Note: the PDK is modified. The flow below ran on ASAP7 with modified .lib files, in which the cells' delays, pin capacitances and power were randomly rescaled. The results are therefore not those of the original ASAP7. The other PDK files (.lef, .gds, wire RC) are unchanged.

[src/rtl/imem_loader_pkg.sv]
// imem_loader_pkg: loader FSM encoding, image-format constants and checksum rule.
package imem_loader_pkg;
  localparam logic [2:0] S_IDLE   = 3'd0;
  localparam logic [2:0] S_CNT_HI = 3'd1;
  localparam logic [2:0] S_CNT_LO = 3'd2;
  localparam logic [2:0] S_INS_HI = 3'd3;
  localparam logic [2:0] S_INS_LO = 3'd4;
  localparam logic [2:0] S_CHK    = 3'd5;
  localparam logic [2:0] S_DONE   = 3'd6;
  localparam logic [2:0] S_ERR    = 3'd7;
  localparam int HDR_BYTES = 2;
  localparam int WORD_BYTES = 2;
  localparam logic [7:0] CHK_SEED = 8'h00;
  function automatic logic [7:0] chk_fold(input logic [7:0] acc, input logic [7:0] b);
    return acc ^ b;
  endfunction
  function automatic logic rx_state(input logic [2:0] s);
    return s inside {S_CNT_HI, S_CNT_LO, S_INS_HI, S_INS_LO, S_CHK};
  endfunction
  function automatic logic can_start(input logic [2:0] s);
    return s inside {S_IDLE, S_DONE, S_ERR};
  endfunction
endpackage

[src/rtl/imem_word_assembler.sv]
// imem_word_assembler: pairs image bytes into instruction words, issues the
// one-cycle write strobe and folds every instruction byte into the checksum.
module imem_word_assembler
  import imem_loader_pkg::*;
(
  input  logic                      clk,
  input  logic                      reset,
  input  logic                      clr_i,
  input  logic                      hi_take_i,
  input  logic                      lo_take_i,
  input  logic [7:0]                byte_i,
  output logic                      wr_en_o,
  output logic [8*WORD_BYTES-1:0]   word_o,
  output logic [7:0]                xor_o
);
  logic [7:0] hi_q;
  logic [8*WORD_BYTES-1:0] word_q;
  logic wr_en_q;
  logic [7:0] xor_q, xor_d;
  assign xor_d = clr_i ? CHK_SEED : (hi_take_i | lo_take_i) ? chk_fold(xor_q, byte_i) : xor_q;
  always_ff @(posedge clk or negedge reset) begin
    if (!reset) begin
      hi_q    <= '0;
      word_q  <= '0;
      wr_en_q <= 1'b0;
      xor_q   <= CHK_SEED;
    end else begin
      wr_en_q <= lo_take_i;
      hi_q    <= hi_take_i ? byte_i : hi_q;
      word_q  <= lo_take_i ? {hi_q, byte_i} : word_q;
      xor_q   <= xor_d;
    end
  end
  assign wr_en_o = wr_en_q;
  assign word_o  = word_q;
  assign xor_o   = xor_q;
endmodule

[src/rtl/imem_loader.sv]
// imem_loader: receives a counted, checksummed byte image from the host link and
// writes it into instruction memory while holding the CPU in reset.
module imem_loader
  import imem_loader_pkg::*;
#(
  parameter int PROG_CTR_WID = 10,
  parameter int MAX_WORDS    = 2**PROG_CTR_WID
) (
  input  logic                    clk,
  input  logic                    reset,
  input  logic                    start,
  input  logic                    byte_valid,
  input  logic [7:0]              byte_data,
  output logic                    byte_ready,
  output logic                    imem_wr_en,
  output logic [PROG_CTR_WID-1:0] imem_wr_addr,
  output logic [15:0]             imem_wr_data,
  output logic                    cpu_hold,
  output logic                    load_done,
  output logic                    load_err
);
  localparam int NW = 8*HDR_BYTES;
  localparam logic [NW:0] MAX_N = MAX_WORDS[NW:0];
  logic [2:0] state_q, state_d;
  logic [7:0] cnt_hi_q, cnt_hi_d;
  logic [NW-1:0] rem_q, rem_d, n_w;
  logic [PROG_CTR_WID-1:0] addr_q, addr_d;
  logic go, take, wr_en;
  logic [7:0] xor_w;
  logic [15:0] word_w;
  assign go         = start & can_start(state_q);
  assign byte_ready = rx_state(state_q);
  assign take       = byte_valid & byte_ready;
  assign n_w        = {cnt_hi_q, byte_data};
  always_comb begin
    state_d = state_q;
    if (go) state_d = S_CNT_HI;
    else if (take) begin
      case (state_q)
        S_CNT_HI: state_d = S_CNT_LO;
        S_CNT_LO: state_d = (n_w == '0) ? S_CHK : ({1'b0, n_w} > MAX_N) ? S_ERR : S_INS_HI;
        S_INS_HI: state_d = S_INS_LO;
        S_INS_LO: state_d = (rem_q == NW'(1)) ? S_CHK : S_INS_HI;
        S_CHK:    state_d = (byte_data == xor_w) ? S_DONE : S_ERR;
        default:  state_d = state_q;
      endcase
    end
  end
  // rem_q counts words still to arrive; the address advances after each write strobe
  assign cnt_hi_d = go ? '0 : (take && state_q == S_CNT_HI) ? byte_data : cnt_hi_q;
  assign rem_d    = go ? '0 : (take && state_q == S_CNT_LO) ? n_w :
                    (take && state_q == S_INS_LO) ? rem_q - 1'b1 : rem_q;
  assign addr_d   = go ? '0 : wr_en ? addr_q + 1'b1 : addr_q;
  always_ff @(posedge clk or negedge reset) begin
    if (!reset) begin
      state_q  <= S_IDLE;
      cnt_hi_q <= '0;
      rem_q    <= '0;
      addr_q   <= '0;
    end else begin
      state_q  <= state_d;
      cnt_hi_q <= cnt_hi_d;
      rem_q    <= rem_d;
      addr_q   <= addr_d;
    end
  end
  imem_word_assembler u_asm (
    .clk       (clk),
    .reset     (reset),
    .clr_i     (go),
    .hi_take_i (take && state_q == S_INS_HI),
    .lo_take_i (take && state_q == S_INS_LO),
    .byte_i    (byte_data),
    .wr_en_o   (wr_en),
    .word_o    (word_w),
    .xor_o     (xor_w)
  );
  assign imem_wr_en   = wr_en;
  assign imem_wr_addr = addr_q;
  assign imem_wr_data = word_w;
  assign cpu_hold     = state_q != S_DONE;
  assign load_done    = state_q == S_DONE;
  assign load_err     = state_q == S_ERR;
endmodule
[config.mk]
export PLATFORM = asap7
export DESIGN_NAME = imem_loader
export DESIGN_NICKNAME = d
export VERILOG_FILES = /design/src/rtl/imem_loader_pkg.sv /design/src/rtl/imem_word_assembler.sv /design/src/rtl/imem_loader.sv
export SDC_FILE = /design/constraint.sdc
export NUM_CORES = 1
export LEC_CHECK = 0
export BUFFER_PORTS_ARGS = -buffer_cell BUFx2_ASAP7_75t_R
export CAP_MARGIN = 30
export CORE_MARGIN = 2.5
export CORE_UTILIZATION = 60
export CORNER = TC
export CTS_CLUSTER_SIZE = 8
export DETAILED_ROUTE_END_ITERATION = 8
export PLACE_DENSITY = 0.9
export RECOVER_POWER = 100
export SYNTH_ARGS = -nofsm -noshare
export SYNTH_HDL_FRONTEND = slang
export SYNTH_SLANG_ARGS = --single-unit
export TC_NLDM_LIB_FILES = /design/modified/asap7sc7p5t_AO_RVT_TT_nldm_211120.lib /design/modified/asap7sc7p5t_INVBUF_RVT_TT_nldm_220122.lib /design/modified/asap7sc7p5t_OA_RVT_TT_nldm_211120.lib /design/modified/asap7sc7p5t_SIMPLE_RVT_TT_nldm_211120.lib /design/modified/asap7sc7p5t_SEQ_RVT_TT_nldm_220123.lib
[constraint.sdc]
# times in ps, capacitances in fF
create_clock -name clk -period 630 [get_ports clk]
set_input_delay 63 -clock clk [delete_from_list [all_inputs] [get_ports clk]]
set_output_delay 63 -clock clk [all_outputs]
set_load 5 [all_outputs]
[asap7_excerpts/config.mk]
# Excerpt of asap7/config.mk
# A value set with ?= is a default, which the design's own settings replace.
export DONT_USE_CELLS          = *x1p*_ASAP7* *xp*_ASAP7*
export DONT_USE_CELLS          += SDF* ICG*
export IO_PLACER_H             ?= M4
export IO_PLACER_V             ?= M5
export PLACE_DENSITY ?= 0.60
export MIN_ROUTING_LAYER       ?= M2
export MIN_CLK_ROUTING_LAYER   ?= M4
export MAX_ROUTING_LAYER       ?= M7
[asap7_excerpts/tech.lef]
# Excerpt of asap7/lef/asap7_tech_1x_201209.lef
LAYER M2
  TYPE ROUTING ;
  DIRECTION HORIZONTAL ;
  WIDTH 0.018 ;
  PITCH 0.045 0.036 ;
END M2
LAYER M3
  TYPE ROUTING ;
  DIRECTION VERTICAL ;
  PITCH 0.036 ;
  WIDTH 0.018 ;
END M3
LAYER M4
  TYPE ROUTING ;
  DIRECTION HORIZONTAL ;
  PITCH 0.048 ;
  WIDTH 0.024 ;
END M4
LAYER M5
  TYPE ROUTING ;
  DIRECTION VERTICAL ;
  PITCH 0.048 ;
  WIDTH 0.024 ;
END M5
LAYER M6
  TYPE ROUTING ;
  DIRECTION HORIZONTAL ;
  PITCH 0.064 ;
  WIDTH 0.032 ;
END M6
LAYER M7
  TYPE ROUTING ;
  DIRECTION VERTICAL ;
  PITCH 0.064 ;
  WIDTH 0.032 ;
  TYPE ROUTING ;
  DIRECTION VERTICAL ;
END M7
# Excerpt of asap7/lef/asap7sc7p5t_28_R_1x_220121a.lef
SITE asap7sc7p5t
  CLASS CORE ;
  SIZE 0.054 BY 0.270 ;
END asap7sc7p5t
[asap7_excerpts/setRC.tcl]
# Excerpt of asap7/setRC.tcl
# kohm/um and fF/um, for estimates until the routed wires are extracted.
set_layer_rc -layer M2 -resistance 4.62311E-02 -capacitance 1.84542E-01
set_layer_rc -layer M3 -resistance 3.63251E-02 -capacitance 1.53955E-01
set_layer_rc -layer M4 -resistance 2.03083E-02 -capacitance 1.89434E-01
set_layer_rc -layer M5 -resistance 1.93005E-02 -capacitance 1.71593E-01
set_layer_rc -layer M6 -resistance 1.18619E-02 -capacitance 1.76146E-01
set_layer_rc -layer M7 -resistance 1.25311E-02 -capacitance 1.47030E-01
set_wire_rc -signal -resistance 3.23151E-02 -capacitance 1.73323E-01
set_wire_rc -clock -resistance 5.13971E-02 -capacitance 1.44549E-01
[asap7_excerpts/modified/cells.lib]
/* modified .lib (not the original values) */
/* An excerpt, not the whole library; the values are the modified ones that the flow read. Cells:
   for some kinds of gate, the type with the most instances after synthesis of run 1. It also covers
   part of the worst setup path after synthesis of run 1. Delay tables are given for some arcs of
   that path, cut to the rows and columns near its slews and loads. The other tables are samples,
   cut to their first index points. Units and nominal conditions, the same in each file, are given
   once. Everything else is left out. */
/* /design/modified/asap7sc7p5t_AO_RVT_TT_nldm_211120.lib (modified) */
library (asap7sc7p5t_AO_RVT_TT_nldm_211120) {
  delay_model : table_lookup;
  capacitive_load_unit (1,ff);
  leakage_power_unit : "1pW";
  time_unit : "1ps";
  voltage_unit : "1V";
  input_threshold_pct_fall : 50;
  input_threshold_pct_rise : 50;
  nom_voltage : 0.7;
  output_threshold_pct_fall : 50;
  output_threshold_pct_rise : 50;
  slew_lower_threshold_pct_fall : 10;
  slew_lower_threshold_pct_rise : 10;
  slew_upper_threshold_pct_fall : 90;
  slew_upper_threshold_pct_rise : 90;
  lu_table_template (delay_template_7x7_x1) {
    variable_1 : input_net_transition;
    variable_2 : total_output_net_capacitance;
  }
  power_lut_template (power_template_7x7_x1) {
    variable_1 : input_transition_time;
    variable_2 : total_output_net_capacitance;
  }
  cell (AO21x1_ASAP7_75t_R) {
    area : 0.08748;
    leakage_power () {
      value : 253.586;
    }
    pin (Y) {
      direction : output;
      function : "(A1 * A2) + (B)";
      timing () {
        related_pin : "A1";
        timing_sense : positive_unate;
        timing_type : combinational;
        cell_rise (delay_template_7x7_x1) {
          index_1 ("5, 10, 20");
          index_2 ("0.72, 1.44, 2.88");
          values ( \
            "22.8868, 27.3788, 35.5414", \
            "24.4075, 28.8974, 37.0525", \
            "27.201, 31.6956, 39.8673" \
          );
        }
      }
      internal_power () {
        related_pin : "B";
        when : "(!A1 * !A2)";
        rise_power (power_template_7x7_x1) {
          index_1 ("5, 10, 20");
          index_2 ("0.72, 1.44");
          values ( \
            "0.093997, 0.0977672", \
            "0.0901282, 0.0936854", \
            "0.0863375, 0.0893355" \
          );
        }
      }
    }
    pin (A1) {
      direction : input;
      capacitance : 0.772875;
      rise_capacitance : 0.772875;
      fall_capacitance : 0.760996;
    }
    pin (A2) {
      direction : input;
      capacitance : 0.792328;
      rise_capacitance : 0.792328;
      fall_capacitance : 0.791758;
    }
    pin (B) {
      direction : input;
      capacitance : 0.793324;
      rise_capacitance : 0.784669;
      fall_capacitance : 0.793324;
    }
  }
}
/* /design/modified/asap7sc7p5t_INVBUF_RVT_TT_nldm_220122.lib (modified) */
library (asap7sc7p5t_INVBUF_RVT_TT_nldm_211120) {
  lu_table_template (delay_template_7x7_x1) {
    variable_1 : input_net_transition;
    variable_2 : total_output_net_capacitance;
  }
  cell (BUFx2_ASAP7_75t_R) {
    area : 0.0729;
    leakage_power () {
      value : 206.003;
    }
    pin (Y) {
      direction : output;
      function : "A";
    }
    pin (A) {
      direction : input;
      capacitance : 0.694563;
      rise_capacitance : 0.694563;
      fall_capacitance : 0.694499;
    }
  }
  cell (BUFx6f_ASAP7_75t_R) {
    area : 0.1458;
    pin (Y) {
      direction : output;
      function : "A";
      timing () {
        related_pin : "A";
        timing_sense : positive_unate;
        timing_type : combinational;
        cell_rise (delay_template_7x7_x1) {
          index_1 ("20, 40");
          index_2 ("5.76, 11.52, 23.04");
          values ( \
            "25.0094, 29.8016, 38.7732", \
            "30.7255, 35.5704, 44.5869" \
          );
        }
      }
    }
    pin (A) {
      direction : input;
      capacitance : 1.56373;
      rise_capacitance : 1.5622;
      fall_capacitance : 1.56373;
    }
  }
  cell (INVx1_ASAP7_75t_R) {
    area : 0.04374;
    leakage_power () {
      value : 131.478;
    }
    pin (Y) {
      direction : output;
      function : "!A";
    }
    pin (A) {
      direction : input;
      capacitance : 0.750113;
      rise_capacitance : 0.750113;
      fall_capacitance : 0.749773;
    }
  }
  cell (INVx4_ASAP7_75t_R) {
    area : 0.08748;
    pin (Y) {
      direction : output;
      function : "!A";
      timing () {
        related_pin : "A";
        timing_sense : negative_unate;
        timing_type : combinational;
        cell_rise (delay_template_7x7_x1) {
          index_1 ("20, 40, 80");
          index_2 ("2.88, 5.76, 11.52");
          values ( \
            "17.8266, 23.9194, 33.54", \
            "23.9426, 32.3304, 44.8458", \
            "32.2126, 43.7085, 61.177" \
          );
        }
      }
    }
    pin (A) {
      direction : input;
      capacitance : 2.8271;
      rise_capacitance : 2.82668;
      fall_capacitance : 2.8271;
    }
  }
}
/* /design/modified/asap7sc7p5t_OA_RVT_TT_nldm_211120.lib (modified) */
library (asap7sc7p5t_OA_RVT_TT_nldm_211120) {
  lu_table_template (delay_template_7x7_x1) {
    variable_1 : input_net_transition;
    variable_2 : total_output_net_capacitance;
  }
  cell (OA21x2_ASAP7_75t_R) {
    area : 0.10206;
    leakage_power () {
      value : 236.503;
    }
    pin (Y) {
      direction : output;
      function : "(A1 * B) + (A2 * B)";
      timing () {
        related_pin : "A1";
        timing_sense : positive_unate;
        timing_type : combinational;
        cell_rise (delay_template_7x7_x1) {
          index_1 ("5, 10, 20, 40");
          index_2 ("1.44, 2.88, 5.76");
          values ( \
            "27.135, 31.8794, 40.114", \
            "29.0916, 33.8327, 42.0571", \
            "33.3501, 38.0193, 46.2581", \
            "40.5327, 45.3029, 53.5195" \
          );
        }
      }
    }
    pin (A1) {
      direction : input;
      capacitance : 0.75437;
      rise_capacitance : 0.744117;
      fall_capacitance : 0.75437;
    }
    pin (A2) {
      direction : input;
      capacitance : 0.795452;
      rise_capacitance : 0.794137;
      fall_capacitance : 0.795452;
    }
    pin (B) {
      direction : input;
      capacitance : 0.778809;
      rise_capacitance : 0.778809;
      fall_capacitance : 0.768551;
    }
  }
}
/* /design/modified/asap7sc7p5t_SIMPLE_RVT_TT_nldm_211120.lib (modified) */
library (asap7sc7p5t_SIMPLE_RVT_TT_nldm_211120) {
  lu_table_template (delay_template_7x7_x1) {
    variable_1 : input_net_transition;
    variable_2 : total_output_net_capacitance;
  }
  power_lut_template (power_template_7x7_x1) {
    variable_1 : input_transition_time;
    variable_2 : total_output_net_capacitance;
  }
  cell (AND3x1_ASAP7_75t_R) {
    area : 0.08748;
    leakage_power () {
      value : 144.087;
    }
    pin (Y) {
      direction : output;
      function : "(A * B * C)";
      timing () {
        related_pin : "C";
        timing_sense : positive_unate;
        timing_type : combinational;
        cell_rise (delay_template_7x7_x1) {
          index_1 ("10, 20");
          index_2 ("0.72, 1.44");
          values ( \
            "32.5411, 37.5558", \
            "34.888, 39.8895" \
          );
        }
      }
    }
    pin (A) {
      direction : input;
      capacitance : 0.636935;
      rise_capacitance : 0.63623;
      fall_capacitance : 0.636935;
    }
    pin (B) {
      direction : input;
      capacitance : 0.597256;
      rise_capacitance : 0.597256;
      fall_capacitance : 0.584389;
    }
    pin (C) {
      direction : input;
      capacitance : 0.596473;
      rise_capacitance : 0.596473;
      fall_capacitance : 0.582419;
    }
  }
  cell (NAND2x1_ASAP7_75t_R) {
    area : 0.08748;
    leakage_power () {
      value : 237.212;
    }
    pin (Y) {
      direction : output;
      function : "(!A) + (!B)";
      timing () {
        related_pin : "A";
        timing_sense : negative_unate;
        timing_type : combinational;
        cell_rise (delay_template_7x7_x1) {
          index_1 ("5, 10");
          index_2 ("0.72, 1.44");
          values ( \
            "13.1789, 16.9435", \
            "15.3575, 19.2456" \
          );
        }
      }
      internal_power () {
        related_pin : "B";
        rise_power (power_template_7x7_x1) {
          index_1 ("5, 10");
          index_2 ("0.72, 1.44");
          values ( \
            "0.230735, 0.239914", \
            "0.221658, 0.228849" \
          );
        }
      }
    }
    pin (A) {
      direction : input;
      capacitance : 0.940674;
      rise_capacitance : 0.940674;
      fall_capacitance : 0.906272;
    }
    pin (B) {
      direction : input;
      capacitance : 0.940814;
      rise_capacitance : 0.939401;
      fall_capacitance : 0.940814;
    }
  }
  cell (NOR2x1_ASAP7_75t_R) {
    area : 0.08748;
    leakage_power () {
      value : 211.722;
    }
    pin (Y) {
      direction : output;
      function : "(!A * !B)";
      timing () {
        related_pin : "A";
        timing_sense : negative_unate;
        timing_type : combinational;
        cell_rise (delay_template_7x7_x1) {
          index_1 ("5, 10");
          index_2 ("0.72, 1.44");
          values ( \
            "12.2499, 15.953", \
            "14.2345, 17.9669" \
          );
        }
      }
    }
    pin (A) {
      direction : input;
      capacitance : 1.26171;
      rise_capacitance : 1.21432;
      fall_capacitance : 1.26171;
    }
    pin (B) {
      direction : input;
      capacitance : 1.28165;
      rise_capacitance : 1.28165;
      fall_capacitance : 1.27853;
    }
  }
  cell (OR2x2_ASAP7_75t_R) {
    area : 0.08748;
    pin (Y) {
      direction : output;
      function : "(A) + (B)";
      timing () {
        related_pin : "A";
        timing_sense : positive_unate;
        timing_type : combinational;
        cell_rise (delay_template_7x7_x1) {
          index_1 ("40, 80");
          index_2 ("1.44, 2.88, 5.76");
          values ( \
            "54.9063, 61.1956, 72.4333", \
            "70.0203, 76.5262, 87.8635" \
          );
        }
      }
    }
    pin (A) {
      direction : input;
      capacitance : 0.471247;
      rise_capacitance : 0.460776;
      fall_capacitance : 0.471247;
    }
    pin (B) {
      direction : input;
      capacitance : 0.484311;
      rise_capacitance : 0.484311;
      fall_capacitance : 0.48319;
    }
  }
  cell (OR3x1_ASAP7_75t_R) {
    area : 0.08748;
    leakage_power () {
      value : 139.289;
    }
    pin (Y) {
      direction : output;
      function : "(A) + (B) + (C)";
    }
    pin (A) {
      direction : input;
      capacitance : 0.550103;
      rise_capacitance : 0.550103;
      fall_capacitance : 0.548153;
    }
    pin (B) {
      direction : input;
      capacitance : 0.514348;
      rise_capacitance : 0.503821;
      fall_capacitance : 0.514348;
    }
    pin (C) {
      direction : input;
      capacitance : 0.514614;
      rise_capacitance : 0.503105;
      fall_capacitance : 0.514614;
    }
  }
  cell (TIEHIx1_ASAP7_75t_R) {
    area : 0.04374;
    leakage_power () {
      value : 1.67475;
    }
    pin (H) {
      direction : output;
      function : "1";
    }
  }
  cell (XOR2x2_ASAP7_75t_R) {
    area : 0.16038;
    leakage_power () {
      value : 543.2;
    }
    pin (Y) {
      direction : output;
      function : "(A * !B) + (!A * B)";
      timing () {
        related_pin : "A";
        timing_sense : positive_unate;
        timing_type : combinational;
        when : "!B";
        cell_rise (delay_template_7x7_x1) {
          index_1 ("5, 10");
          index_2 ("1.44, 2.88, 5.76");
          values ( \
            "23.0693, 26.9818, 33.6871", \
            "24.2774, 28.1872, 34.8924" \
          );
        }
      }
    }
    pin (A) {
      direction : input;
      capacitance : 1.02213;
      rise_capacitance : 0.931453;
      fall_capacitance : 1.02213;
    }
    pin (B) {
      direction : input;
      capacitance : 1.07895;
      rise_capacitance : 1.07895;
      fall_capacitance : 1.07041;
    }
  }
}
/* /design/modified/asap7sc7p5t_SEQ_RVT_TT_nldm_220123.lib (modified) */
library (asap7sc7p5t_SEQ_RVT_TT_nldm_220123) {
  lu_table_template (delay_template_7x7) {
    variable_1 : input_net_transition;
    variable_2 : total_output_net_capacitance;
  }
  power_lut_template (passive_power_template_7x1) {
    variable_1 : input_transition_time;
  }
  cell (DFFASRHQNx1_ASAP7_75t_R) {
    area : 0.37908;
    leakage_power () {
      value : 461.688;
    }
    pin (QN) {
      direction : output;
      function : "IQN";
      timing () {
        related_pin : "CLK";
        timing_sense : non_unate;
        timing_type : rising_edge;
        cell_rise (delay_template_7x7) {
          index_1 ("5, 10, 20");
          index_2 ("1.44, 2.88");
          values ( \
            "89.7914, 103.353", \
            "92.531, 106.101", \
            "97.8936, 111.449" \
          );
        }
      }
    }
    pin (CLK) {
      direction : input;
      capacitance : 0.476786;
      rise_capacitance : 0.476786;
      fall_capacitance : 0.474929;
      internal_power () {
        when : "(!D * !RESETN * !SETN * !QN)";
        rise_power (passive_power_template_7x1) {
          index_1 ("5, 10, 20");
          values ( \
            "0.283035, 0.279954, 0.274782" \
          );
        }
      }
    }
    pin (D) {
      direction : input;
      capacitance : 0.578529;
      rise_capacitance : 0.578529;
      fall_capacitance : 0.575518;
    }
    pin (RESETN) {
      direction : input;
      capacitance : 0.761984;
      rise_capacitance : 0.761984;
      fall_capacitance : 0.759444;
    }
    pin (SETN) {
      direction : input;
      capacitance : 1.11183;
      rise_capacitance : 1.10956;
      fall_capacitance : 1.11183;
    }
    ff (IQN,IQNN) {
      clear : "!SETN";
      clocked_on : "CLK";
      next_state : "!D";
      preset : "!RESETN";
    }
  }
}
Results with the modified .lib:
Word level (Yosys, flattened, before mapping)
Index checks and enable logic that the tools add are counted.
{"block": "totals", "in_bits": 12, "reg_bits": 70, "word_cells": 56}
{"block": "op_classes", "n_bitwise": 4, "n_reduce_logical": 15, "n_addsub": 2, "n_mux": 16, "order_cmp": 1, "n_eq_ne": 10}
{"op": "16-bit 2-to-1 mux", "count": 3}
{"op": "8-bit 2-to-1 mux", "count": 4}
{"op": "10-bit 2-to-1 mux", "count": 2}
{"op": "16-bit by 1-bit equality test with 1-bit output, second input constant", "count": 1}
{"op": "16-bit by 11-bit greater-than comparator with 1-bit output, second input constant", "count": 1}
{"op": "16-bit zero test", "count": 1}
{"op": "16-bit by 1-bit subtractor with 16-bit output, second input constant", "count": 1}
{"op": "3-bit 2-to-1 mux", "count": 5}
{"op": "3-bit one-hot mux with 5 select lines", "count": 1}
{"op": "3-bit equality test, second input constant", "count": 4}
{"op": "10-bit by 1-bit adder with 10-bit output, second input constant", "count": 1}
{"op": "8-bit equality test", "count": 1}
{"op": "2-bit nonzero test", "count": 4}
{"op": "8-bit bitwise XOR", "count": 1}
{"op": "3-bit by 2-bit equality test with 1-bit output, second input constant", "count": 2}
{"op": "3-bit nonzero test", "count": 2}
{"op": "6-bit nonzero test", "count": 1}
{"op": "5-bit nonzero test", "count": 1}
{"op": "1-bit logical AND", "count": 4}
{"op": "3-bit by 1-bit equality test with 1-bit output, second input constant", "count": 1}
{"op": "3-bit zero test", "count": 1}
{"op": "3-bit != test, second input constant", "count": 1}
{"op": "1-bit bitwise AND", "count": 2}
{"op": "2-bit AND reduction", "count": 1}
{"op": "other kinds (2)", "count": 2}

Longest topological paths before layout
Gate-level depths: netlist of run 1.
{"block": "depth", "word_depth": 7, "mapped_depth": 8}

Modules after synthesis
From an unflattened synthesis of run 1, not the netlist that was laid out.
{"block": "hier_totals", "hier_cells": 399, "area_unflattened_um2": 57.985}
{"mod": "imem_loader", "cells_each": 261, "n_inst": 1, "area_each_um2": 35.284, "seq_area_each_um2": 14.026}
{"mod": "imem_word_assembler", "cells_each": 138, "n_inst": 1, "area_each_um2": 22.701, "seq_area_each_um2": 12.510}

Worst setup path before layout of run 1
No wires, ideal clock.
{"block": "synth_path", "path_kind": "register to register", "start": "register state_q[1]", "end": "register u_asm.xor_q[5] (netlist: u_asm.xor_o[5])", "setup_slack_ps": 135.7, "path_stages_with_launch": 9, "setup_time_ps": 33.3, "t_required_ps": 596.7, "t_arrival_ps": 461.0, "cell_sequence": "DFFASRHQNx1 > INVx2 > OR4x2 > INVx4 > OR2x2 > BUFx6f > BUFx12f > AND3x1 > OA21x2"}
{"block": "synth_via", "elab_chain_len": 6, "elab_cells_between_ends": 17, "classes_between": "eq/ne (7); mux (1); bitwise (3); reduce/logical (6)"}
{"element": "start: declaration", "line": "imem_loader.sv:24", "text": "logic [2:0] state_q, state_d;"}
{"element": "start signal: assignment", "line": "imem_loader.sv:61", "text": "state_q <= state_d;"}
{"element": "3-bit by 1-bit equality test with 1-bit output, or another cell as far along", "line": "imem_loader_pkg.sv:18", "text": "return s inside {S_CNT_HI, S_CNT_LO, S_INS_HI, S_INS_LO, S_CHK};"}
{"element": "5-bit nonzero test", "line": "imem_loader_pkg.sv:18"}
{"element": "1-bit bitwise AND", "line": "imem_loader.sv:33", "text": "assign take = byte_valid & byte_ready;"}
{"element": "1-bit logical AND, on equally long branches", "line": "imem_loader.sv:71, imem_loader.sv:72"}
{"element": "1-bit bitwise OR", "line": "imem_word_assembler.sv:20", "text": "assign xor_d = clr_i ? CHK_SEED : (hi_take_i | lo_take_i) ? chk_fold(xor_q, byte_i) : xor_q;"}
{"element": "2-bit nonzero test (no line)"}
{"element": "end signal: assignment", "line": "imem_word_assembler.sv:31", "text": "xor_q <= xor_d;"}
{"element": "end: declaration", "line": "imem_word_assembler.sv:19", "text": "logic [7:0] xor_q, xor_d;"}
Several ways; a longest one is shown, not always the timed one.
A chain may end at the register's enable or synchronous reset.

Worst setup path in the final report of run 1
{"block": "layout_path", "start": "register state_q[1]", "end": "register u_asm.xor_q[0] (netlist: u_asm.xor_o[0])"}
The elaborated chain is that of the path after synthesis.

The excerpt's cells in the synthesized netlist of run 1
{"cell": "DFFASRHQNx1", "count": 70, "total_area_um2": 26.536}
{"cell": "INVx1", "count": 41, "total_area_um2": 1.793}
{"cell": "AO21x1", "count": 33, "total_area_um2": 2.887}
{"cell": "NAND2x1", "count": 32, "total_area_um2": 2.799}
{"cell": "AND3x1", "count": 26, "total_area_um2": 2.274}
{"cell": "OA21x2", "count": 25, "total_area_um2": 2.552}
{"cell": "BUFx2", "count": 23, "total_area_um2": 1.677}
{"cell": "NOR2x1", "count": 13, "total_area_um2": 1.137}
{"cell": "XOR2x2", "count": 11, "total_area_um2": 1.764}
{"cell": "OR3x1", "count": 11, "total_area_um2": 0.962}
{"cell": "OR2x2", "count": 5, "total_area_um2": 0.437}
{"cell": "BUFx6f", "count": 1, "total_area_um2": 0.146}
{"cell": "INVx4", "count": 1, "total_area_um2": 0.087}
{"cell": "TIEHIx1", "count": 1, "total_area_um2": 0.044}
{"cell": "other types (20)", "count": 98, "total_area_um2": 11.212}
{"cell": "all cells", "count": 391, "total_area_um2": 56.308}

Cell delays on the worst setup path before layout of run 1
No wires, ideal clock.
{"block": "synth_path_start", "path_kind": "register to register", "launch_clock_arrival_ps": 0.0}
{"cell": "DFFASRHQNx1", "pins": "CLK->QN", "edges": "rise->rise", "input_slew_ps": 0.0, "fanout": 2, "output_load_fF": 2.14, "arc_delay_ps": 93.6}
{"cell": "INVx2", "pins": "A->Y", "edges": "rise->fall", "input_slew_ps": 51.9, "fanout": 8, "output_load_fF": 5.14, "arc_delay_ps": 40.1}
{"cell": "OR4x2", "pins": "B->Y", "edges": "fall->fall", "input_slew_ps": 45.3, "fanout": 5, "output_load_fF": 5.55, "arc_delay_ps": 117.4}
{"cell": "INVx4", "pins": "A->Y", "edges": "fall->rise", "input_slew_ps": 59.5, "fanout": 8, "output_load_fF": 5.67, "arc_delay_ps": 37.6}
{"cell": "OR2x2", "pins": "A->Y", "edges": "rise->rise", "input_slew_ps": 43.5, "fanout": 1, "output_load_fF": 1.56, "arc_delay_ps": 56.8}
{"cell": "BUFx6f", "pins": "A->Y", "edges": "rise->rise", "input_slew_ps": 23.3, "fanout": 7, "output_load_fF": 6.62, "arc_delay_ps": 26.7}
{"cell": "BUFx12f", "pins": "A->Y", "edges": "rise->rise", "input_slew_ps": 16.1, "fanout": 10, "output_load_fF": 11.90, "arc_delay_ps": 24.5}
{"cell": "AND3x1", "pins": "C->Y", "edges": "rise->rise", "input_slew_ps": 16.2, "fanout": 1, "output_load_fF": 0.74, "arc_delay_ps": 34.2}
{"cell": "OA21x2", "pins": "A1->Y", "edges": "rise->rise", "input_slew_ps": 19.2, "fanout": 1, "output_load_fF": 0.58, "arc_delay_ps": 30.2}
{"block": "synth_path_end", "t_arrival_ps": 461.0, "t_required_ps": 596.7, "setup_slack_ps": 135.7}

Results with the modified .lib:
==> impl_metrics.csv, run 1 <==
group,metric,value,unit
status,outcome,"finished clean",
sta,fin_crit_sh,94.79,%
layout,num_antenna_cells,0,
drt,routed_wl,1.139,mm
layout,fin_nets,513,
drt,drt_iter0_drc,119,
run,drv_cap,0,
clock_tree,cts_root_buffer,"BUFx2",
synth,yosysTopAreaCell,"DFFASRHQNx1",
power_and_ir_drop,pwr-share-seq,34.2,%
floorplanning,dieHeight,14.69,µm
sta,finalSetupTns,0,ps
power_and_ir_drop,p_int,0.0004021,W
synth,yosysWarnings,1,
critical_path,crit_family,"simple AND/OR/NAND/NOR gates",
power_and_ir_drop,leakage,74.27,nW
critical_path,slowest_stage,"OR2x2",
clock_tree,cts_buffers,9,
critical_path,critical_path_buf_inv_count,2,
place,numPortBuffers,42,
clock_tree,cts.path.max_buffers,2,
clock_tree,htreeDepth,3,
critical_path,start_kind,"flop",
synth,ys_seq_area_share,47.13,%
sta,drv_slew,0,
grt,overflow,0,
grt,grt_pass1_vias,3679,
sta,skew,7.236,ps
floorplanning,pin_count,43,
synth,synth_seq_cells,70,
floorplanning,fp-row-count,35,
place,place_hpwl,840.8,µm
power_and_ir_drop,sw_frac_of_total,42.20,%
drt,m3_length,583,µm
synth,syn_area_per_cell,0.1440,µm²
synth,yosys.area.top_type_share,47.13,%
grt,grt_max_degree,44,
floorplanning,die_w,14.69,µm
sta,tightest_slew,271.1,ps
synth,yosysMostFrequentCell,"DFFASRHQNx1",
synth,syn-cell-area,56.31,µm²
layout,nFillCells,496,
drt,m2_length,378,µm
drt,ant_nets,0,
floorplanning,dieArea,215.7,µm²
synth,synthFlopType,"DFFASRHQNx1",
critical_path,cp_max_fo,17,
clock_tree,clkTransAtPathRegs,39,ps
clock_tree,clock-sinks,70,
drt,viasPerCell,6.997,
drt,routed-via-count,4030,
sta,hold_slack,4.744,ps
worst_hold_path,hold_path.class,"primary input to async pin",
drt,drc,0,
synth,synthArstFlopShare,100.0,%
power_and_ir_drop,p_switching,0.0002937,W
synth,ys_types,34,
sta,hold_viol_final,0,
floorplanning,core_area,90.83,µm²
layout,regArea,26.54,µm²
place,place_congestion,0.5809,
layout,area_growth,14.45,%
place,placed_area,63.19,µm²
clock_tree,clock_latency,78,ps
drt,m4_length,145,µm
critical_path,crit_type,"flop to flop",
clock_tree,cts_resized,0,
sta,setup_viol,0,
sta,fmax,1.675,GHz
drt,first_pass_iters,4,
synth,synth_area_leaders,"DFFASRHQNx1 47%, AO21x1 5.1%, NAND2x1 5.0%, OA21x2 4.5%, AND3x1 4.0%",
grt,grt_first_pass_wirelength,1.838,mm
layout,fin_area,64.44,µm²
power_and_ir_drop,pwr_density_cell,10800,nW/µm²
sta,period_minus_slack,597.2,ps
power_and_ir_drop,max-vdd-ir-drop,3.402,mV
sta,rsz0062_at_grt,"no",
synth,synthCells,391,
clock_tree,cts_setup_buffers,0,
floorplanning,start_util,61.99,%
power_and_ir_drop,power.share.clock,10.2,%
synth,ys_top_cells_by_count,"70 x DFFASRHQNx1, 41 x INVx1, 33 x AO21x1",
layout,drive_gt1_share,31.03,%
sta,slew_headroom,15.29,%
critical_path,arrival,648,ps
critical_path,crit_required,681,ps
clock_tree,cts_tree,"done",
critical_path,path_cells,"INVx1, OR4x2, INVx4, OR2x2, AND3x1, OA21x2",
layout,multi_input_area,25.69,µm²
drt,wl_per_cell,1.977,µm
critical_path,critical-path-max-stage-delay,130,ps
grt,grt_usage,6.525,%
critical_path,critPathCaptureType,"flop",
power_and_ir_drop,combPwrFrac,55.6,%
[sequential cells by signal (all words and copies together), names as in the netlist]
register       flops
cnt_hi_q           8
imem_wr_addr      10
rem_q             16
state_q            3
u_asm.hi_q         8
u_asm.word_o      16
u_asm.wr_en_o      1
u_asm.xor_o        8
[worst min-delay path, cell delays in order]
cell,delay (ps)
BUFx2,15
BUFx2,18
BUFx2,18
BUFx2,24
[stage by stage]
stage | cells | setup slack [ps] | power (W) | utilization (%)
3_5_place_dp | 556 | 68.40 | 0.0006293 | 69.57
6_report | 576 | 32.83 | 0.0006959 | 70.95
4_1_cts | 576 | 56.88 | 0.0006980 | 71.14
5_1_grt | 576 | 21.12 | 0.0007184 | 70.95
3_3_place_gp | 556 | 81.58 | 0.0006222 | 69.57
2_1_floorplan | 460 | 135.7 | 0.0005763 | -
[worst paths after layout]
path                                   to  cells after the start          from  slack, ps
min in group clk            u_asm.hi_q[1]                      2  byte_data[1]         17
max reg2reg                u_asm.xor_o[0]                      6    state_q[1]         33
max in group asynchronous  u_asm.xor_o[1]                      5         reset        490
min reg2reg                     rem_q[13]                      1     rem_q[13]        107
max                        u_asm.xor_o[0]                      6    state_q[1]         33
min                           cnt_hi_q[5]                      4         reset          5
[cell families after synthesis]
kind of cell           count (synthesis)  synth area share [%]
AO/OA/AOI/OAI                        104                 19.63
XOR/XNOR                              16                 4.557
buffers and inverters                 68                 7.147
flip-flops                            70                 47.13
other                                  1               0.07768
AND/OR/NAND/NOR                      132                 21.47
[cells in the final DEF (no fill, tap or decap), types with 5 or more instances in the layout]
cell type and n:
OA21x2 25, AOI21x1 16, NOR2x1 13, AND4x1 11, XOR2x2 11, NAND2x1 32
DFFASRHQNx1 70, OR2x2 5, OR3x1 12, AND3x1 26, INVx1 42, OA211x2 15
AND2x2 22, TIEHIx1 70, AO21x1 33, OAI22x1 5, XNOR2x2 5, BUFx2 64
[routing by layer]
layer  vias up  part of all wire (%)  track usage, %
M7           -                     0               0
M6           0                     0               0
M5           0                   2.8           1.693
M4          32                    13           2.216
M3         306                    51           13.64
M2        2216                    33           14.06
M1        1476                     -               -
[repair_timing]
action | 4_1_cts | 5_1_grt
setup endpoints to repair | 0 | 0
endpoints found under the hold margin | 27 | 0
hold buffers | 4 | 0
[power by group through the flow]
stage | clock network, W | logic (W) | registers, W
after floorplan | 0 | 0.000339 | 0.000237
after global placement | 0 | 0.000381 | 0.000241
after detailed placement | 0 | 0.000387 | 0.000243
after CTS | 0.0000714 | 0.000389 | 0.000238
after global routing | 0.0000755 | 0.000402 | 0.000241
final | 0.0000708 | 0.000387 | 0.000238
[final cells by class]
type                    count  area share [%]
clock inverters             4          0.4072
well taps                  70           3.167
tie cells                  70           4.751
inverters                  43           2.986
flip-flops and latches     70           41.18
repair buffers             55           6.290
clock buffers              12           1.357
multi-input cells         252           39.86
(Power assumes the default switching activity.)
==> inputs of run 2 (changes only) <==
--- a/config.mk
+++ b/config.mk
@@ -8,12 +8,13 @@
 export BUFFER_PORTS_ARGS = -buffer_cell BUFx2_ASAP7_75t_R
 export CAP_MARGIN = 30
 export CORE_MARGIN = 2.5
-export CORE_UTILIZATION = 60
+export CORE_UTILIZATION = 64
 export CORNER = TC
 export CTS_CLUSTER_SIZE = 8
 export DETAILED_ROUTE_END_ITERATION = 8
-export PLACE_DENSITY = 0.9
+export PLACE_DENSITY = 0.95
 export RECOVER_POWER = 100
+export SETUP_SLACK_MARGIN = 40.0
 export SYNTH_ARGS = -nofsm -noshare
 export SYNTH_HDL_FRONTEND = slang
 export SYNTH_SLANG_ARGS = --single-unit
==> constraint.sdc (replaced) <==
# times in ps, capacitances in fF
create_clock -name clk -period 745 [get_ports clk]
set_input_delay 74.5 -clock clk [delete_from_list [all_inputs] [get_ports clk]]
set_output_delay 74.5 -clock clk [all_outputs]
set_load 5 [all_outputs]
Results with the modified .lib:
==> impl_metrics.csv, run 2 (synthesis gave the netlist of run 1 again) <==
group,metric,value,unit
critical_path,path_cells,"BUFx2, INVx1, OR4x2, INVx4, OR2x2, AND3x1, OA21x2",
sta,slew_headroom,15.09,%
sta,rsz0062_at_grt,"no",
drt,wl_per_cell,1.996,µm
critical_path,crit_type,"flop to flop",
clock_tree,cts_root_buffer,"BUFx2",
floorplanning,die_w,14.38,µm
sta,fin_crit_sh,85.39,%
sta,hold_slack,26.31,ps
layout,final_cell_mix,"70 x DFFASRHQNx1, 70 x TIEHIx1, 61 x BUFx2",
critical_path,arrival,688,ps
layout,num_antenna_cells,0,
critical_path,critPathCaptureType,"flop",
clock_tree,clkTransAtPathRegs,41,ps
place,place_hpwl,812.4,µm
sta,finalSetupTns,0,ps
sta,period_minus_slack,636.1,ps
clock_tree,htreeDepth,3,
floorplanning,start_util,68.04,%
layout,area_growth,13.88,%
power_and_ir_drop,finalPower,0.0005880,W
clock_tree,clock-sinks,70,
clock_tree,cts_buffers,9,
grt,grt_max_degree,71,
critical_path,crit_required,797,ps
critical_path,slowest_stage,"OR2x2",
drt,routed-via-count,4022,
run,drv_cap,0,
sta,tightest_slew,271.7,ps
critical_path,critical_path_buf_inv_count,3,
power_and_ir_drop,pwr_density_cell,9171,nW/µm²
floorplanning,fp-row-count,33,
drt,routed_wl,1.136,mm
critical_path,start_kind,"flop",
clock_tree,cts.path.max_buffers,2,
grt,grt_pass1_vias,3641,
sta,fmax,1.572,GHz
power_and_ir_drop,leakage,74.03,nW
layout,fin_nets,511,
grt,overflow,0,
layout,nFillCells,376,
sta,setup_viol,0,
drt,viasPerCell,7.069,
layout,drive_gt1_share,30.62,%
critical_path,crit_family,"simple AND/OR/NAND/NOR gates",
clock_tree,clock_latency,79,ps
floorplanning,dieHeight,14.38,µm
drt,drc,0,
sta,hold_viol_final,0,
drt,first_pass_iters,5,
place,dp_slack,168.9,ps
sta,skew,7.139,ps
critical_path,r2r_setup_slack,109,ps
grt,grt_usage,6.485,%
drt,ant_nets,0,
layout,fin_util,77.48,%
status,outcome,"finished clean",
floorplanning,dieArea,206.8,µm²
critical_path,cp_max_fo,17,
place,numPortBuffers,42,
floorplanning,core_area,82.76,µm²
sta,setup_ws,108.9,ps
sta,drv_slew,0,
grt,grt_first_pass_wirelength,1.797,mm
clock_tree,cts_tree,"done",
place,place_congestion,0.5813,
drt,drt_iter0_drc,176,
power_and_ir_drop,max-vdd-ir-drop,3.513,mV
floorplanning,pin_count,43,
clock_tree,cts_resized,0,
critical_path,critical-path-max-stage-delay,127,ps
worst_hold_path,hold_path.class,"primary input to async pin",
[run 2: changes by cell type in the layout (fill, tap and decap cells not counted)]
cell / delta
BUFx2: -3
INVx2: -1
INVx3: +1
[run 2: layer usage]
layer  global-route usage [%]  routed length, µm  vias up  share of wire, %
M2                      14.46                360     2163                32
M5                      1.702                 28        3               2.5
M3                      13.06                568      347                50
M6                          0                  0        2                 0
M1                          -                  -     1471                 -
M7                          0                  0        -                 0
M4                      2.330                177       36                16
[run 2: timing repair]
action / 4_1_cts / 5_1_grt
endpoints found under the hold margin: 0 / 28
setup buffers: 0 / 0
hold buffers: 0 / 1
[run 2: cell type report]
class	count	area [µm²]	share of cell area (%)
clock buffer	11	0.8019	1.251
clock inverter	4	0.2770	0.4320
inverter	43	1.925	3.001
multi-input combinational	252	25.69	40.06
sequential	70	26.54	41.38
tap	66	1.925	3.001
tie	70	3.062	4.775
timing repair buffer	53	3.907	6.094
[run 2: worst paths after layout]
kind | start | cells past startpoint | end
worst max-delay path | state_q[1] | 7 | u_asm.xor_o[2]
worst min-delay path | reset | 3 | u_asm.word_o[14]
worst max register to register | state_q[1] | 7 | u_asm.xor_o[2]
worst min register to register | rem_q[11] | 1 | rem_q[11]
max in group asynchronous | reset | 4 | u_asm.word_o[0]
min in group clk | byte_data[0] | 2 | u_asm.hi_q[0]
[run 2: worst min-delay path, cell delays in order]
cell and delay [ps]:
BUFx2 15, BUFx2 18, BUFx2 70
[run 2: stage by stage]
step | cell area [µm²] | cells
floorplan | 59.33 | 460
global placement | 63.01 | 552
detailed placement | 63.01 | 552
CTS | 64.09 | 567
global route | 64.12 | 569
finish | 64.12 | 569
[run 2: power breakdown]
part | leakage [nW] | switching [W] | internal (W) | total, W
Combinational | 54.0 | 0.000169 | 0.000158 | 0.000327
Sequential | 18.1 | 0.0000391 | 0.000162 | 0.000201
Clock | 1.86 | 0.0000410 | 0.0000186 | 0.0000596
==> inputs of run 3 (changes only) <==
==> constraint.sdc (replaced) <==
# times in ps, capacitances in fF
create_clock -name clk -period 745 [get_ports clk]
set_input_delay 223.5 -clock clk [delete_from_list [all_inputs] [get_ports clk]]
set_output_delay 223.5 -clock clk [all_outputs]
set_load 5 [all_outputs]
Results with the modified .lib:
==> impl_metrics.csv, run 3 (synthesis gave the netlist of run 1 again) <==
group,metric,value,unit
status,outcome,"finished clean",
drt,viasPerCell,7.051,
drt,drt_iter0_drc,139,
worst_hold_path,hold_path.class,"flop to flop",
critical_path,crit_required,797,ps
place,dp_cells,552,
run,drv_cap,0,
drt,m3_length,607,µm
floorplanning,die_w,14.38,µm
drt,m2_length,352,µm
critical_path,cp_max_fo,16,
power_and_ir_drop,pwr_density_cell,9242,nW/µm²
critical_path,r2r_setup_slack,64,ps
critical_path,endpoint,"u_asm.xor_o[2]",
drt,drc,0,
critical_path,r2r_cells,7,
floorplanning,fp-row-count,33,
sta,slew_headroom,15.41,%
place,numPortBuffers,42,
critical_path,critPathCaptureType,"flop",
drt,wl_per_cell,2.030,µm
drt,m4_length,164,µm
grt,grt_usage,6.673,%
sta,hold_viol_final,0,
layout,drive_gt1_share,30.48,%
power_and_ir_drop,finalPower,0.0005918,W
sta,fmax,1.468,GHz
floorplanning,dieHeight,14.38,µm
floorplanning,pin_count,43,
clock_tree,htreeDepth,3,
critical_path,start_kind,"flop",
sta,period_minus_slack,681.0,ps
grt,grt_pass1_vias,3658,
sta,finalSetupTns,0,ps
critical_path,crit_type,"flop to flop",
clock_tree,clkTransAtPathRegs,43,ps
drt,routed-via-count,4005,
power_and_ir_drop,leakage,73.82,nW
drt,routed_wl,1.153,mm
power_and_ir_drop,max-vdd-ir-drop,2.673,mV
place,place_hpwl,839.6,µm
floorplanning,start_util,68.04,%
sta,skew,8.901,ps
sta,tightest_slew,270.7,ps
clock_tree,cts_setup_buffers,0,
sta,drv_slew,0,
floorplanning,core_area,82.76,µm²
clock_tree,cts_tree,"done",
layout,area_growth,13.72,%
grt,grt_first_pass_wirelength,1.838,mm
place,place_congestion,0.5726,
clock_tree,cts_resized,0,
clock_tree,clock-sinks,70,
critical_path,reg2reg_from,"state_q[1]",
critical_path,critPathLaunch,"state_q[1]",
sta,setup_viol,0,
layout,fin_nets,509,
clock_tree,cts_root_buffer,"BUFx2",
grt,grt_max_degree,51,
layout,fin_util,77.38,%
layout,nFillCells,367,
grt,overflow,0,
layout,stdcell_count,568,
clock_tree,cts_buffers,9,
floorplanning,dieArea,206.8,µm²
critical_path,arrival,733,ps
layout,num_antenna_cells,0,
clock_tree,clock_latency,80,ps
sta,rsz0062_at_grt,"no",
clock_tree,cts.path.max_buffers,2,
critical_path,r2r-end,"u_asm.xor_o[2]",
clock_tree,hold_buffers,0,
drt,ant_nets,0,
drt,first_pass_iters,4,
layout,final_cell_mix,"70 x DFFASRHQNx1, 70 x TIEHIx1, 60 x BUFx2",
sta,fin_crit_sh,91.41,%
run 3: cell types whose count changed in the layout (fill, tap and decap cells not counted), sizes merged:
cell	previous run	this run
BUF	64	62
INV	47	48
run 3: worst max-delay path, stage by stage, from the launching register on:
cell	delay, ps
DFFASRHQNx1	100
BUFx2	50
INVx2	48
OR4x2	101
INVx1	102
OR2x2	156
AND3x1	55
OA21x2	32
run 3: where the power goes:
| group | internal, W | switching [W] | total (W) |
|---|---|---|---|
| Sequential | 0.000162 | 0.0000412 | 0.000203 |
| Clock | 0.0000199 | 0.0000433 | 0.0000632 |
| Combinational | 0.000158 | 0.000167 | 0.000326 |
| Total | 0.000340 | 0.000252 | 0.000592 |
run 3: metal layers:
layer | track usage (%) | share of wire, % | up-vias
M7 | 0 | 0 | -
M6 | 0 | 0 | 0
M5 | 1.530 | 2.5 | 0
M4 | 2.856 | 14 | 36
M3 | 13.98 | 53 | 323
M2 | 14.02 | 31 | 2178
M1 | - | - | 1468
run 3: stage by stage:
step | setup WS (ps) | hold WS (ps) | instance area (µm²)
6_report | 63.99 | 106.2 | 64.04
5_1_grt | 49.11 | 109.0 | 64.04
4_1_cts | 105.9 | 105.3 | 64.20
3_5_place_dp | 69.16 | 109.0 | 63.01
3_3_place_gp | 79.36 | 108.0 | 63.01
2_1_floorplan | 155.3 | 104.2 | 59.33
run 3: final cells by class:
class	instances	area (µm²)	area share (%)
Inverter	43	1.895	2.960
Tap cell	66	1.925	3.005
Clock buffer	11	0.8019	1.252
Multi-Input combinational cell	252	25.69	40.12
Tie cell	70	3.062	4.781
Timing Repair Buffer	51	3.747	5.852
Clock inverter	5	0.3791	0.5920
Sequential cell	70	26.54	41.44
run 3: worst min-delay path by stage:
stage / start / to / depth (start not counted)
3_3_place_gp: rem_q[13] / rem_q[13] / 1
2_1_floorplan: rem_q[13] / rem_q[13] / 1
6_report: rem_q[13] / rem_q[13] / 1
4_1_cts: rem_q[13] / rem_q[13] / 1
5_1_grt: rem_q[13] / rem_q[13] / 1
3_5_place_dp: rem_q[13] / rem_q[13] / 1
